--- src/rtl/cl_camera_sim.sv ---
// Camera Link transmitter model: emits framed fval/lval/data with frame/line/clk-indexed words.
// Define CL_SIM_LFSR_EN to replace the low-word counter with a 32-bit LFSR.
//
// state    | meaning
// ---------+-----------------------------------------------
// S_IDLE   | waiting for start, outputs low
// S_SETUP  | fval high, lval low, before first line of frame
// S_LINE   | fval and lval high, data words emitted
// S_HBLANK | fval high, lval low, between lines
// S_VBLANK | fval low after a frame, run ends or next frame
module cl_camera_sim #(
    parameter int N_LINE   = 4,
    parameter int N_CLK    = 8,
    parameter int H_BLANK  = 3,
    parameter int V_BLANK  = 5,
    parameter int FV_SETUP = 2
) (
    input  logic        reset,
    input  logic        cl_clk,
    input  logic        start,
    input  logic [19:0] n_frame_req,
    input  logic        abort,
    output logic        busy,
    output logic        done,
    output logic        cl_fval,
    output logic        cl_lval,
    output logic [79:0] cl_data,
    output logic [19:0] frame_cnt
);

    typedef enum logic [2:0] {
        S_IDLE,
        S_SETUP,
        S_LINE,
        S_HBLANK,
        S_VBLANK
    } state_t;

    localparam logic [31:0] SETUP_M1  = 32'(FV_SETUP - 1);
    localparam logic [31:0] NCLK_M1   = 32'(N_CLK - 1);
    localparam logic [31:0] HBLANK_M1 = 32'(H_BLANK - 1);
    localparam logic [31:0] VBLANK_M1 = 32'(V_BLANK - 1);
    localparam logic [15:0] LAST_LINE = 16'(N_LINE - 1);

`ifdef CL_SIM_LFSR_EN
    localparam logic [31:0] WORD_INIT = 32'h1;
`else
    localparam logic [31:0] WORD_INIT = 32'h0;
`endif

    state_t      state_q, state_d;
    logic [31:0] tmr_q, tmr_d;
    logic [15:0] line_q, line_d;
    logic [15:0] clk_idx_q, clk_idx_d;
    logic [31:0] word_q, word_d;
    logic [31:0] word_nxt;
    logic [19:0] req_q, req_d;
    logic [19:0] frame_cnt_q, frame_cnt_d;
    logic        abort_q, abort_d;
    logic        busy_q, busy_d;
    logic        done_q, done_d;
    logic        fval_q, fval_d;
    logic        lval_q, lval_d;
    logic [79:0] data_q, data_d;

    // Fibonacci LFSR taps 32,22,2,1 shifting toward the MSB.
`ifdef CL_SIM_LFSR_EN
    assign word_nxt = {word_q[30:0], word_q[31] ^ word_q[21] ^ word_q[1] ^ word_q[0]};
`else
    assign word_nxt = word_q + 32'd1;
`endif

    always_comb begin
        state_d     = state_q;
        tmr_d       = tmr_q;
        line_d      = line_q;
        clk_idx_d   = clk_idx_q;
        word_d      = word_q;
        req_d       = req_q;
        frame_cnt_d = frame_cnt_q;
        abort_d     = abort_q | (abort && (state_q != S_IDLE));
        done_d      = 1'b0;

        case (state_q)
            S_IDLE: begin
                if (start) begin
                    frame_cnt_d = 20'd0;
                    abort_d     = 1'b0;
                    word_d      = WORD_INIT;
                    if (n_frame_req != 20'd0) begin
                        req_d   = n_frame_req;
                        state_d = S_SETUP;
                        tmr_d   = SETUP_M1;
                    end else begin
                        done_d = 1'b1;
                    end
                end
            end
            S_SETUP: begin
                if (tmr_q == 32'd0) begin
                    state_d   = S_LINE;
                    tmr_d     = NCLK_M1;
                    line_d    = 16'd0;
                    clk_idx_d = 16'd0;
                end else begin
                    tmr_d = tmr_q - 32'd1;
                end
            end
            S_LINE: begin
                word_d = word_nxt;
                if (tmr_q == 32'd0) begin
                    if (line_q == LAST_LINE) begin
                        state_d     = S_VBLANK;
                        tmr_d       = VBLANK_M1;
                        frame_cnt_d = frame_cnt_q + 20'd1;
                    end else begin
                        state_d = S_HBLANK;
                        tmr_d   = HBLANK_M1;
                    end
                end else begin
                    tmr_d     = tmr_q - 32'd1;
                    clk_idx_d = clk_idx_q + 16'd1;
                end
            end
            S_HBLANK: begin
                if (tmr_q == 32'd0) begin
                    state_d   = S_LINE;
                    tmr_d     = NCLK_M1;
                    line_d    = line_q + 16'd1;
                    clk_idx_d = 16'd0;
                end else begin
                    tmr_d = tmr_q - 32'd1;
                end
            end
            S_VBLANK: begin
                if (tmr_q == 32'd0) begin
                    // Abort only takes effect here, so a frame is never cut short.
                    if ((frame_cnt_q == req_q) || abort_q || abort) begin
                        state_d = S_IDLE;
                        done_d  = 1'b1;
                        abort_d = 1'b0;
                    end else begin
                        state_d = S_SETUP;
                        tmr_d   = SETUP_M1;
                    end
                end else begin
                    tmr_d = tmr_q - 32'd1;
                end
            end
            default: begin
                state_d = S_IDLE;
            end
        endcase

        // Outputs are registered from the next-state view so they align with the state.
        busy_d = (state_d != S_IDLE);
        fval_d = (state_d == S_SETUP) || (state_d == S_LINE) || (state_d == S_HBLANK);
        lval_d = (state_d == S_LINE);
        data_d = lval_d ? {frame_cnt_d[15:0], line_d, clk_idx_d, word_d} : 80'd0;
    end

    always_ff @(posedge cl_clk or posedge reset) begin
        if (reset) begin
            state_q     <= S_IDLE;
            tmr_q       <= 32'd0;
            line_q      <= 16'd0;
            clk_idx_q   <= 16'd0;
            word_q      <= 32'd0;
            req_q       <= 20'd0;
            frame_cnt_q <= 20'd0;
            abort_q     <= 1'b0;
            busy_q      <= 1'b0;
            done_q      <= 1'b0;
            fval_q      <= 1'b0;
            lval_q      <= 1'b0;
            data_q      <= 80'd0;
        end else begin
            state_q     <= state_d;
            tmr_q       <= tmr_d;
            line_q      <= line_d;
            clk_idx_q   <= clk_idx_d;
            word_q      <= word_d;
            req_q       <= req_d;
            frame_cnt_q <= frame_cnt_d;
            abort_q     <= abort_d;
            busy_q      <= busy_d;
            done_q      <= done_d;
            fval_q      <= fval_d;
            lval_q      <= lval_d;
            data_q      <= data_d;
        end
    end

    assign busy      = busy_q;
    assign done      = done_q;
    assign cl_fval   = fval_q;
    assign cl_lval   = lval_q;
    assign cl_data   = data_q;
    assign frame_cnt = frame_cnt_q;

endmodule
--- config.mk ---
export PLATFORM = ihp-sg13g2
export DESIGN_NAME = cl_camera_sim
export DESIGN_NICKNAME = d
export VERILOG_FILES = /design/src/rtl/cl_camera_sim.sv
export SDC_FILE = /design/constraint.sdc
export NUM_CORES = 1
export LEC_CHECK = 0
export BUFFER_PORTS_ARGS = -buffer_cell sg13g2_buf_2
export CELL_PAD_IN_SITES_DETAIL_PLACEMENT = 1
export CELL_PAD_IN_SITES_GLOBAL_PLACEMENT = 1
export CORE_UTILIZATION = 35
export DETAILED_ROUTE_END_ITERATION = 10
export PLACE_DENSITY = 0.7
export SLEW_MARGIN = 5
export SYNTH_ARGS = -nofsm -noshare
export SYNTH_HDL_FRONTEND = slang
export SYNTH_SLANG_ARGS = --single-unit
--- constraint.sdc ---
create_clock -name cl_clk -period 7 [get_ports cl_clk]
set_input_delay 1.4 -clock cl_clk [delete_from_list [all_inputs] [get_ports cl_clk]]
set_output_delay 1.4 -clock cl_clk [all_outputs]
set_load 0.005 [all_outputs]
==> results of run 1 <==
## metrics by stage
step	setup WS, ns	std cells	instance area [um^2]	hold slack (ns)	util (%)
after floorplan	1.601	1066	18990	0.2641	-
after global placement	3.869	1208	20200	0.2780	37.70
after detailed placement	3.758	1208	20200	0.2862	37.70
after CTS	4.091	1241	21580	0.2936	40.29
after global routing	3.916	1241	21580	0.3085	40.29
final	4.078	1241	21580	0.2913	40.29
## area by class of cell
type | count | share of cell area [%]
Clock buffer | 33 | 6.431
Inverter | 25 | 0.6473
Multi-Input combinational cell | 738 | 33.58
Sequential cell | 224 | 50.84
Timing Repair Buffer | 221 | 8.499
## metal layers
| layer | GRT usage (%) | vias to the layer above |
|---|---|---|
| Metal1 | - | 4207 |
| Metal2 | 17.10 | 3699 |
| Metal3 | 11.35 | 69 |
| Metal4 | 0.03598 | 0 |
| Metal5 | 0 | - |
## final timing paths
| kind | slack (ns) | endpoint | cells past startpoint | start |
|---|---|---|---|---|
| worst min-delay path | 0.29 | tmr_q[13] | 2 | tmr_q[13] |
| max in group asynchronous | 4.17 | cl_data[50] | 8 | reset |
| worst min register to register | 0.29 | tmr_q[13] | 2 | tmr_q[13] |
| worst max register to register | 4.33 | tmr_q[3] | 10 | tmr_q[6] |
| min in group asynchronous | 1.35 | req_q[14] | 2 | reset |
| worst max-delay path | 4.08 | tmr_q[3] | 10 | n_frame_req[5] |
## power by group through the flow
| stage | logic [mW] | registers, mW | clock network (mW) |
|---|---|---|---|
| floorplan | 0.0124 | 1.70 | 0 |
| global placement | 0.0265 | 1.68 | 0 |
| detailed placement | 0.0272 | 1.68 | 0 |
| CTS | 0.0274 | 1.67 | 0.999 |
| global route | 0.0298 | 1.67 | 1.05 |
| finish | 0.0268 | 1.67 | 0.987 |
## Yosys cell counts, drive strengths merged
master,n,area share [%]
nand2b,17,0.81
buf,79,3.3
xnor2,32,2.4
o21ai,133,6.4
or4,2,0.15
dfrbpq,224,58
nand3b,4,0.27
and2,86,4.1
xor2,8,0.61
or2,17,0.81
or3,4,0.27
and4,13,0.99
a21oi,69,3.3
nor4,20,1.4
nand2,79,3.0
inv,25,0.74
nor2,75,2.9
and3,8,0.54
nand3,45,2.2
mux2,26,2.5
nor3,30,1.4
a221oi,1,0.076
a22oi,9,0.51
nor2b,12,0.57
nand4,28,1.6
a21o,20,1.3
## cell families (layout without fill, tap and decap cells)
group,Yosys count,count (layout),synth area share [%]
flip-flops,224,224,57.80
multiplexers,26,26,2.485
AO/OA/AOI/OAI,232,232,11.58
XOR/XNOR,40,40,3.058
buffers and inverters,104,279,4.023
AND/OR/NAND/NOR,440,440,21.05
## critical path: stages
cell and delay, ns:
buf_2 0.06, nor4_1 0.19, nand3_1 0.17, o21ai_1 0.26
nand2_1 0.26, nor2_1 0.15, buf_1 0.21, buf_1 0.22
o21ai_1 0.09, a21oi_1 0.08
## flip-flops by register name, summed over array words and instances (netlist names), 3 cells and up
| name | flops |
|---|---|
| req_q | 20 |
| cl_data | 80 |
| state_q | 3 |
| line_q | 16 |
| frame_cnt | 20 |
| word_q | 32 |
| tmr_q | 32 |
| clk_idx_q | 16 |
==> results_dict.tcl, run 1 <==
set metrics [dict create \
    wl_metal3_mm 17.20 \
    nets 1267 \
    wire_per_inst_um 30.93 \
    grt_pass1_vias 8627 \
    viasPerCell 6.426 \
    pin_count 128 \
    cts_tree "built" \
    combPwrFrac_pct 1.0 \
    ys_types 32 \
    initial_core_util_pct 35.44 \
    switchingPower_mw 0.3752 \
    track_usage_pct 6.976 \
    dp_hpwl_mm 29.55 \
    cp-start-kind "input port" \
    drt-metal2-wl_mm 20.80 \
    globalRouteOverflowTotal 0 \
    vias 7975 \
    nFillCells 3613 \
    final.setup.tns_ns 0 \
    path_clk_slew_ns 0.03 \
    place.gp.congestion 0.5108 \
    clock-sinks 224 \
    fp.dieH_um 267.9 \
    switching_share_pct 13.98 \
    mostFrequentLayoutCells "dfrbpq_1, o21ai_1, buf_2" \
    slew-limit-headroom_pct 80.67 \
    power.total_mw 2.685 \
    regArea_um2 10970 \
    ctsRootBufferMaster "buf_8" \
    drt_iter0_markers 356 \
    drc_errors 0 \
    die_w_um 267.9 \
    max-cap-violations 0 \
    syn-mean-instance-area_um2 17.81 \
    cp.arrival_ns 3.09 \
    synth_nets 1090 \
    period_needed_ns 2.922 \
    routed.top_layer "Metal4" \
    cts_buffer_depth 3 \
    yosysWarnings 1 \
    drv_fanout 0 \
    power_density_nw_per_um2 124.4 \
    routed-wl-metal4_um 388 \
    antenna_found_initial 0 \
    crit_required_ns 7.17 \
    ys_seq_elements 224 \
    drt_pass1_iterations 4 \
    ir_drop_mv 1.782 \
    cp-end-kind "register" \
    core_um2 53570 \
    syn_inst 1066 \
    num_rows 61 \
    clk_latency_ns 0.31 \
    status "complete, no violations" \
    worstSetupPathType "input port to register" \
    synthesis.area_um2 18990 \
    seqPwrFrac_pct 62.2 \
    io_buffers 127 \
    ant_nets 0 \
    yosysSeqAreaShare_pct 57.80 \
    skew_ns 0.01177 \
    leakage_nw 2022 \
    n_tap_cell 0 \
    final_layout_size_suffix_gt1_share_pct 13.54 \
    cts_made_buffers 33 \
    max_freq_mhz 342.3 \
    period_share_pct 41.74 \
    cts_setup_buffers 0 \
    cts_max_level 2 \
    grt_pass1_wl_mm 60.31 \
    postCtsHoldBufs 0 \
    die_area_um2 71770 \
    p_clk_share_pct 36.8 \
    diodes 0 \
    wl_mm 38.39 \
    rsz0062_at_grt "false" \
    min_path_type "register to register" \
    synthToLayoutAreaGrowth_pct 13.69 \
    layout_commonest_cell "dfrbpq_1" \
    cp_max_fo 8 \
    max_slew.worst_pin.slew_ns 0.4847 \
    drv_slew 0 \
    cts_resized 0 \
    intPower_mw 2.308 \
    multi_input_area_um2 7249 \
    grt_max_degree 9 \
    setup_viol_count_final 0 \
    hold_violations 0 \
]
(Power assumes the default switching activity.)
==> inputs of run 2 (changes only) <==
--- a/config.mk
+++ b/config.mk
@@ -5,12 +5,13 @@
 export SDC_FILE = /design/constraint.sdc
 export NUM_CORES = 1
 export LEC_CHECK = 0
+export ABC_AREA = 1
 export BUFFER_PORTS_ARGS = -buffer_cell sg13g2_buf_2
 export CELL_PAD_IN_SITES_DETAIL_PLACEMENT = 1
 export CELL_PAD_IN_SITES_GLOBAL_PLACEMENT = 1
 export CORE_UTILIZATION = 35
 export DETAILED_ROUTE_END_ITERATION = 10
-export PLACE_DENSITY = 0.7
+export PLACE_DENSITY = 0.71
 export SLEW_MARGIN = 5
 export SYNTH_ARGS = -nofsm -noshare
 export SYNTH_HDL_FRONTEND = slang
==> constraint.sdc (replaced) <==
create_clock -name cl_clk -period 2.7 [get_ports cl_clk]
set_input_delay 0.54 -clock cl_clk [delete_from_list [all_inputs] [get_ports cl_clk]]
set_output_delay 0.54 -clock cl_clk [all_outputs]
set_load 0.005 [all_outputs]
==> run 2 against run 1 <==
Clock power grew to 2.6 times the previous value. Flip-flop and latch count is the same. Clock skew shrank 0.0015 ns. Die area shrank 3.2%. Final area shrank 0.26%. Synthesized cell count grew 2.6%. Via count shrank 0.89%. First-iteration DRC count shrank 20%. Setup slack lost 3.8 ns. Worst hold slack lost 0.020 ns. Critical endpoint is now cl_data[31]. Largest cell class unchanged. Highest routed layer unchanged.
==> results_dict.tcl, run 2 <==
set metrics [dict create \
    status "complete, no violations" \
    max_slew.worst_pin.slew_ns 0.2908 \
    yosys-top-cells-count "dfrbpq_1, nand2_1, inv_1" \
    r2r_slack_ns 0.28 \
    cp_max_fo 4 \
    synth_nets 1118 \
    track_usage_pct 6.935 \
    ir_drop_mv 5.301 \
    yosysWarnings 1 \
    design_area_um2 21530 \
    wire_per_inst_um 27.48 \
    grt_pass1_vias 8599 \
    wl_metal3_mm 16.06 \
    ant_nets 0 \
    cts_buffer_depth 3 \
    mostFrequentLayoutCells "dfrbpq_1, nand2_1, inv_1" \
    drv_fanout 0 \
    drv_slew 0 \
    ctsRootBufferMaster "buf_8" \
    worstSetupPathType "register to register" \
    hold_start "tmr_q[31]" \
    n_tap_cell 0 \
    grt_pass1_wl_mm 57.82 \
    clock-sinks 224 \
    leakage_nw 1887 \
    skew_ns 0.01023 \
    slew-limit-headroom_pct 88.40 \
    globalRouteOverflowTotal 0 \
    ys.flop_type "dfrbpq_1" \
    synth_compound_area_share_pct 7.642 \
    die_area_um2 69450 \
    postCtsHoldBufs 0 \
    power_density_nw_per_um2 324.4 \
    yosys-mux-area-fraction_pct 1.191 \
    synth_top_area_share_pct 60.03 \
    num_rows 60 \
    diodes 0 \
    clk_latency_ns 0.31 \
    min_path_type "register to register" \
    cts_tree "built" \
    period_needed_ns 2.420 \
    cp-end-kind "register" \
    synthesis.area_um2 18280 \
    drc_errors 0 \
    ys_seq_elements 224 \
    crit_required_ns 2.86 \
    place.gp.congestion 0.4730 \
    post_dp_cell_area_um2 20010 \
    yosysSeqAreaShare_pct 60.03 \
    power.total_mw 6.983 \
    crit_path_start "word_q[0]" \
    yosys.area.top_type "dfrbpq_1" \
    synth-simple-area-share_pct 22.70 \
    hold_violations 0 \
    io_buffers 127 \
    synth.most_common_cell "dfrbpq_1" \
    vias 7904 \
    pin_count 128 \
    grt_max_degree 9 \
    viasPerCell 5.916 \
    cp.arrival_ns 2.58 \
    initial_core_util_pct 35.35 \
    routed-wl-metal4_um 420 \
    synth_area_leaders "dfrbpq_1, nand2_1, inv_1, nor2_1, a21oi_1" \
    max_freq_mhz 413.1 \
    drt_iter0_markers 284 \
    pre_cts_ws_ns 0.001761 \
    rsz0062_at_grt "true" \
    nFillCells 3550 \
    ys_types 31 \
    syn-mean-instance-area_um2 16.71 \
    largest_reg_flops 80 \
    fp.dieH_um 263.5 \
    antenna_found_initial 0 \
    synth_comb_area_leader "simple AND/OR/NAND/NOR gates" \
    period_share_pct 89.65 \
    layout_commonest_cell "dfrbpq_1" \
    nets 1362 \
    drt-metal2-wl_mm 20.23 \
    cts_max_level 2 \
    fin_ws_ns 0.2795 \
    synth_xor_area_share_pct 2.303 \
    r2r-start "word_q[0]" \
    drt_pass1_iterations 4 \
    syn_inst 1094 \
    synthToLayoutAreaGrowth_pct 17.77 \
    whs_ns 0.2710 \
    path_clk_slew_ns 0.03 \
    setup_viol_count_final 0 \
    dp_hpwl_mm 29.06 \
    cp-start-kind "register" \
    routed.top_layer "Metal4" \
    cts_made_buffers 33 \
    max-cap-violations 0 \
    final_layout_size_suffix_gt1_share_pct 15.12 \
    die_w_um 263.5 \
    wl_mm 36.72 \
    core_um2 51710 \
]
-- run 2: cell types whose count changed after synthesis, moves of 12 or more --
| cell | delta |
|---|---|
| inv_1 | +134 |
| nand2_1 | +83 |
| and2_1 | -78 |
| o21ai_1 | -65 |
| buf_1 | -35 |
| nor2_1 | +22 |
| nor2b_1 | +22 |
| xnor2_1 | -22 |
| a21o_1 | -16 |
| or2_1 | -16 |
| mux2_1 | -14 |
| nor3_1 | +14 |
| and4_1 | -13 |
| nand3_1 | +12 |
-- run 2: worst max-delay path: stages (launching register included) --
cell      delay [ns]
dfrbpq_1        0.21
nand2_2         0.10
nor3_2          0.10
nand4_1         0.17
nor3_2          0.12
nand4_1         0.10
buf_1           0.12
nor3_2          0.11
nand4_1         0.17
nor3_2          0.12
nand4_1         0.16
nor3_2          0.11
nand4_1         0.17
nor3_2          0.16
nand4_1         0.13
nand2_1         0.06
nand2_1         0.08
nor2b_1         0.09
-- run 2: worst paths after layout --
kind / cells after the start / to
max: 17 / cl_data[31]
min: 2 / tmr_q[31]
max reg2reg: 17 / cl_data[31]
min reg2reg: 2 / tmr_q[31]
max in group asynchronous: 6 / line_q[12]
min in group asynchronous: 3 / done
-- run 2: kinds of logic (layout without fill, tap and decap cells) --
logic type | Yosys count | in the layout
XOR/XNOR | 29 | 29
flip-flops | 224 | 224
AND/OR/NAND/NOR | 487 | 487
AO/OA/AOI/OAI | 151 | 151
buffers and inverters | 191 | 433
multiplexers | 12 | 12
-- run 2: per-layer routing --
layer	up-vias	GRT usage, %
Metal3	78	11.00
Metal5	-	0
Metal2	3591	17.35
Metal4	0	0.01865
Metal1	4235	-
-- run 2: power breakdown --
| group | switching, mW | internal (mW) |
|---|---|---|
| Sequential | 0.00665 | 4.33 |
| Clock | 0.920 | 1.63 |
| Combinational | 0.0589 | 0.0291 |
-- run 2: cell type report --
type | instances | area (um^2) | area share (%)
multi-input cells | 679 | 6261 | 29.09
repair buffers | 242 | 2038 | 9.465
inverters | 158 | 867.3 | 4.029
flip-flops and latches | 224 | 10970 | 50.97
clock buffers | 33 | 1388 | 6.448
-- run 2: repair_timing --
action,CTS,global route
endpoints found under the setup margin,2,64
pin swaps,1,6
setup buffers,3,4
gates resized for setup,0,11
-- run 2: through the flow --
stage | util, % | std cells | setup TNS, ns
after floorplan | - | 1094 | 0
after global placement | 38.69 | 1296 | 0
after detailed placement | 38.69 | 1296 | 0
after CTS | 41.43 | 1332 | 0
after global routing | 41.63 | 1336 | -0.06695
final | 41.63 | 1336 | 0
==> inputs of run 3 (changes only) <==
--- a/config.mk
+++ b/config.mk
@@ -5,13 +5,12 @@
 export SDC_FILE = /design/constraint.sdc
 export NUM_CORES = 1
 export LEC_CHECK = 0
-export ABC_AREA = 1
 export BUFFER_PORTS_ARGS = -buffer_cell sg13g2_buf_2
 export CELL_PAD_IN_SITES_DETAIL_PLACEMENT = 1
 export CELL_PAD_IN_SITES_GLOBAL_PLACEMENT = 1
 export CORE_UTILIZATION = 35
 export DETAILED_ROUTE_END_ITERATION = 10
-export PLACE_DENSITY = 0.71
+export PLACE_DENSITY_LB_ADDON = 0.15
 export SLEW_MARGIN = 5
 export SYNTH_ARGS = -nofsm -noshare
 export SYNTH_HDL_FRONTEND = slang
==> run 3 against run 2 <==
Setup slack improved by 0.17 ns. Flip-flop and latch count stayed put. Fmax is 7.7% higher. Register-to-register slack better by 0.17 ns. Final area is 1.1% higher. Critical path depth decreased by 8. Die area increased by 3.3%. Worst hold slack better by 0.035 ns.
==> results_dict.tcl, run 3 (synthesis results as in run 1) <==
set metrics [dict create \
    layout_commonest_cell "dfrbpq_1" \
    power_density_nw_per_um2 320.7 \
    skew_ns 0.01277 \
    cp_max_fo 8 \
    intPower_mw 5.985 \
    setup_viol_count_final 0 \
    period_needed_ns 2.247 \
    cts_made_buffers 33 \
    cpMostUsedCell "o21ai_1" \
    max_freq_mhz 445.0 \
    max_slew.worst_pin.slew_ns 0.3941 \
    die_area_um2 71770 \
    cp.arrival_ns 2.43 \
    n_tap_cell 0 \
    slew-limit-headroom_pct 84.28 \
    postCtsHoldBufs 0 \
    io_buffers 127 \
    clock-sinks 224 \
    cts_setup_buffers 0 \
    nets 1285 \
    cp-end-kind "register" \
    fp.dieH_um 267.9 \
    path_delay_family "simple AND/OR/NAND/NOR gates" \
    leakage_nw 2012 \
    cpMaxStageDelayCell "nor3_1" \
    cts_max_level 2 \
    crit_required_ns 2.88 \
    ant_nets 0 \
    place.gp.congestion 0.5053 \
    synthToLayoutAreaGrowth_pct 14.62 \
    ctsRootBufferMaster "buf_8" \
    routed-wl-metal4_um 130 \
    placed_cells_incl_taps 1226 \
    cp-start-kind "register" \
    drv_slew 0 \
    cts_buffer_depth 3 \
    fin_util_pct 40.62 \
    viasPerCell 6.400 \
    largest_reg_flops 80 \
    min_path_type "register to register" \
    drt_pass1_iterations 4 \
    wire_per_inst_um 31.22 \
    drv_fanout 0 \
    max_stage_delay_ns 0.28 \
    clk_latency_ns 0.31 \
    mostFrequentLayoutCells "dfrbpq_1, buf_2, o21ai_1" \
    path_clk_slew_ns 0.03 \
    grt_pass1_wl_mm 61.51 \
    seqPwrFrac_pct 62.1 \
    status "complete, no violations" \
    switchingPower_mw 0.9924 \
    cts_tree "built" \
    antenna_found_initial 0 \
    vias 8057 \
    instances_no_fill 1259 \
    initial_core_util_pct 35.44 \
    cts_resized 0 \
    pin_count 128 \
    final.setup.tns_ns 0 \
    dp_hpwl_mm 30.37 \
    switching_share_pct 14.22 \
    nFillCells 3635 \
    max-cap-violations 0 \
    diodes 0 \
    worstPathCellList "nor3_1 -> and4_1 -> nand4_1 -> nor2_2 -> a21oi_1 -> nor2_1 -> buf_1 -> o21ai_1 -> o21ai_1" \
    grt_max_degree 9 \
    track_usage_pct 7.136 \
    grt_pass1_vias 8778 \
    num_rows 61 \
    ir_drop_mv 9.252 \
    period_share_pct 83.24 \
    hold_violations 0 \
    power.total_mw 6.979 \
    wl_mm 39.30 \
    final_layout_size_suffix_gt1_share_pct 14.14 \
    drt-metal2-wl_mm 21.09 \
    die_w_um 267.9 \
    drc_errors 0 \
    rsz0062_at_grt "false" \
    worstSetupPathType "register to register" \
    drt_iter0_markers 320 \
    worst-path-buf-inv 1 \
    wl_metal3_mm 18.08 \
    core_um2 53570 \
    p_clk_share_pct 36.9 \
    globalRouteOverflowTotal 0 \
    combPwrFrac_pct 1.0 \
]
-- run 3: changes by cell type in the layout (fill, tap and decap cells not counted), moves of 20 or more --
cell,delta
nor2_1,-20
nand2_1,-81
nor2b_1,-22
inv_1,-134
xnor2_1,+22
and2_1,+78
o21ai_1,+65
-- run 3: through the flow --
step	instance area, um^2	hold slack [ns]	worst slack [ns]
after CTS	21760	0.3009	0.4280
after global routing	21760	0.3254	0.2331
after detailed placement	20370	0.2922	0.4593
after global placement	20370	0.2880	0.5067
final	21760	0.3060	0.4526
after floorplan	18990	0.2641	0.03044
-- run 3: final cells by class --
| class | instances | area [um^2] | share of cell area [%] |
|---|---|---|---|
| Sequential cell | 224 | 10970 | 50.43 |
| Clock buffer | 33 | 1388 | 6.378 |
| Timing Repair Buffer | 239 | 2010 | 9.238 |
| Inverter | 25 | 141.5 | 0.6503 |
| Multi-Input combinational cell | 738 | 7249 | 33.31 |
-- run 3: power by group through the flow --
stage	combinational [mW]	clock, mW	sequential [mW]
after floorplan	0.0321	0	4.38
after global placement	0.0746	0	4.37
after detailed placement	0.0754	0	4.37
after CTS	0.0753	2.61	4.33
after global routing	0.0818	2.74	4.33
final	0.0727	2.57	4.33
-- run 3: path summary, 6_finish.rpt --
kind	startpoint	endpoint	slack, ns	cells past startpoint
max	tmr_q[10]	tmr_q[2]	0.45	9
min	tmr_q[13]	tmr_q[13]	0.31	2
max reg2reg	tmr_q[10]	tmr_q[2]	0.45	9
min reg2reg	tmr_q[13]	tmr_q[13]	0.31	2
max in group asynchronous	reset	cl_data[32]	1.46	6
min in group asynchronous	reset	frame_cnt[9]	0.52	2
-- run 3: layer usage --
| metal | track usage [%] | part of all wire, % | vias to the layer above |
|---|---|---|---|
| Metal2 | 17.45 | 54 | 3788 |
| Metal5 | 0 | 0 | - |
| Metal4 | 0 | 0.33 | 0 |
| Metal1 | - | - | 4234 |
| Metal3 | 11.67 | 46 | 35 |
-- run 3: worst min-delay path, delay by kind of cell (launching register included) --
kind | cells | cell delay (ns)
AO/OA/AOI/OAI | 2 | 0.09
flip-flops | 1 | 0.18
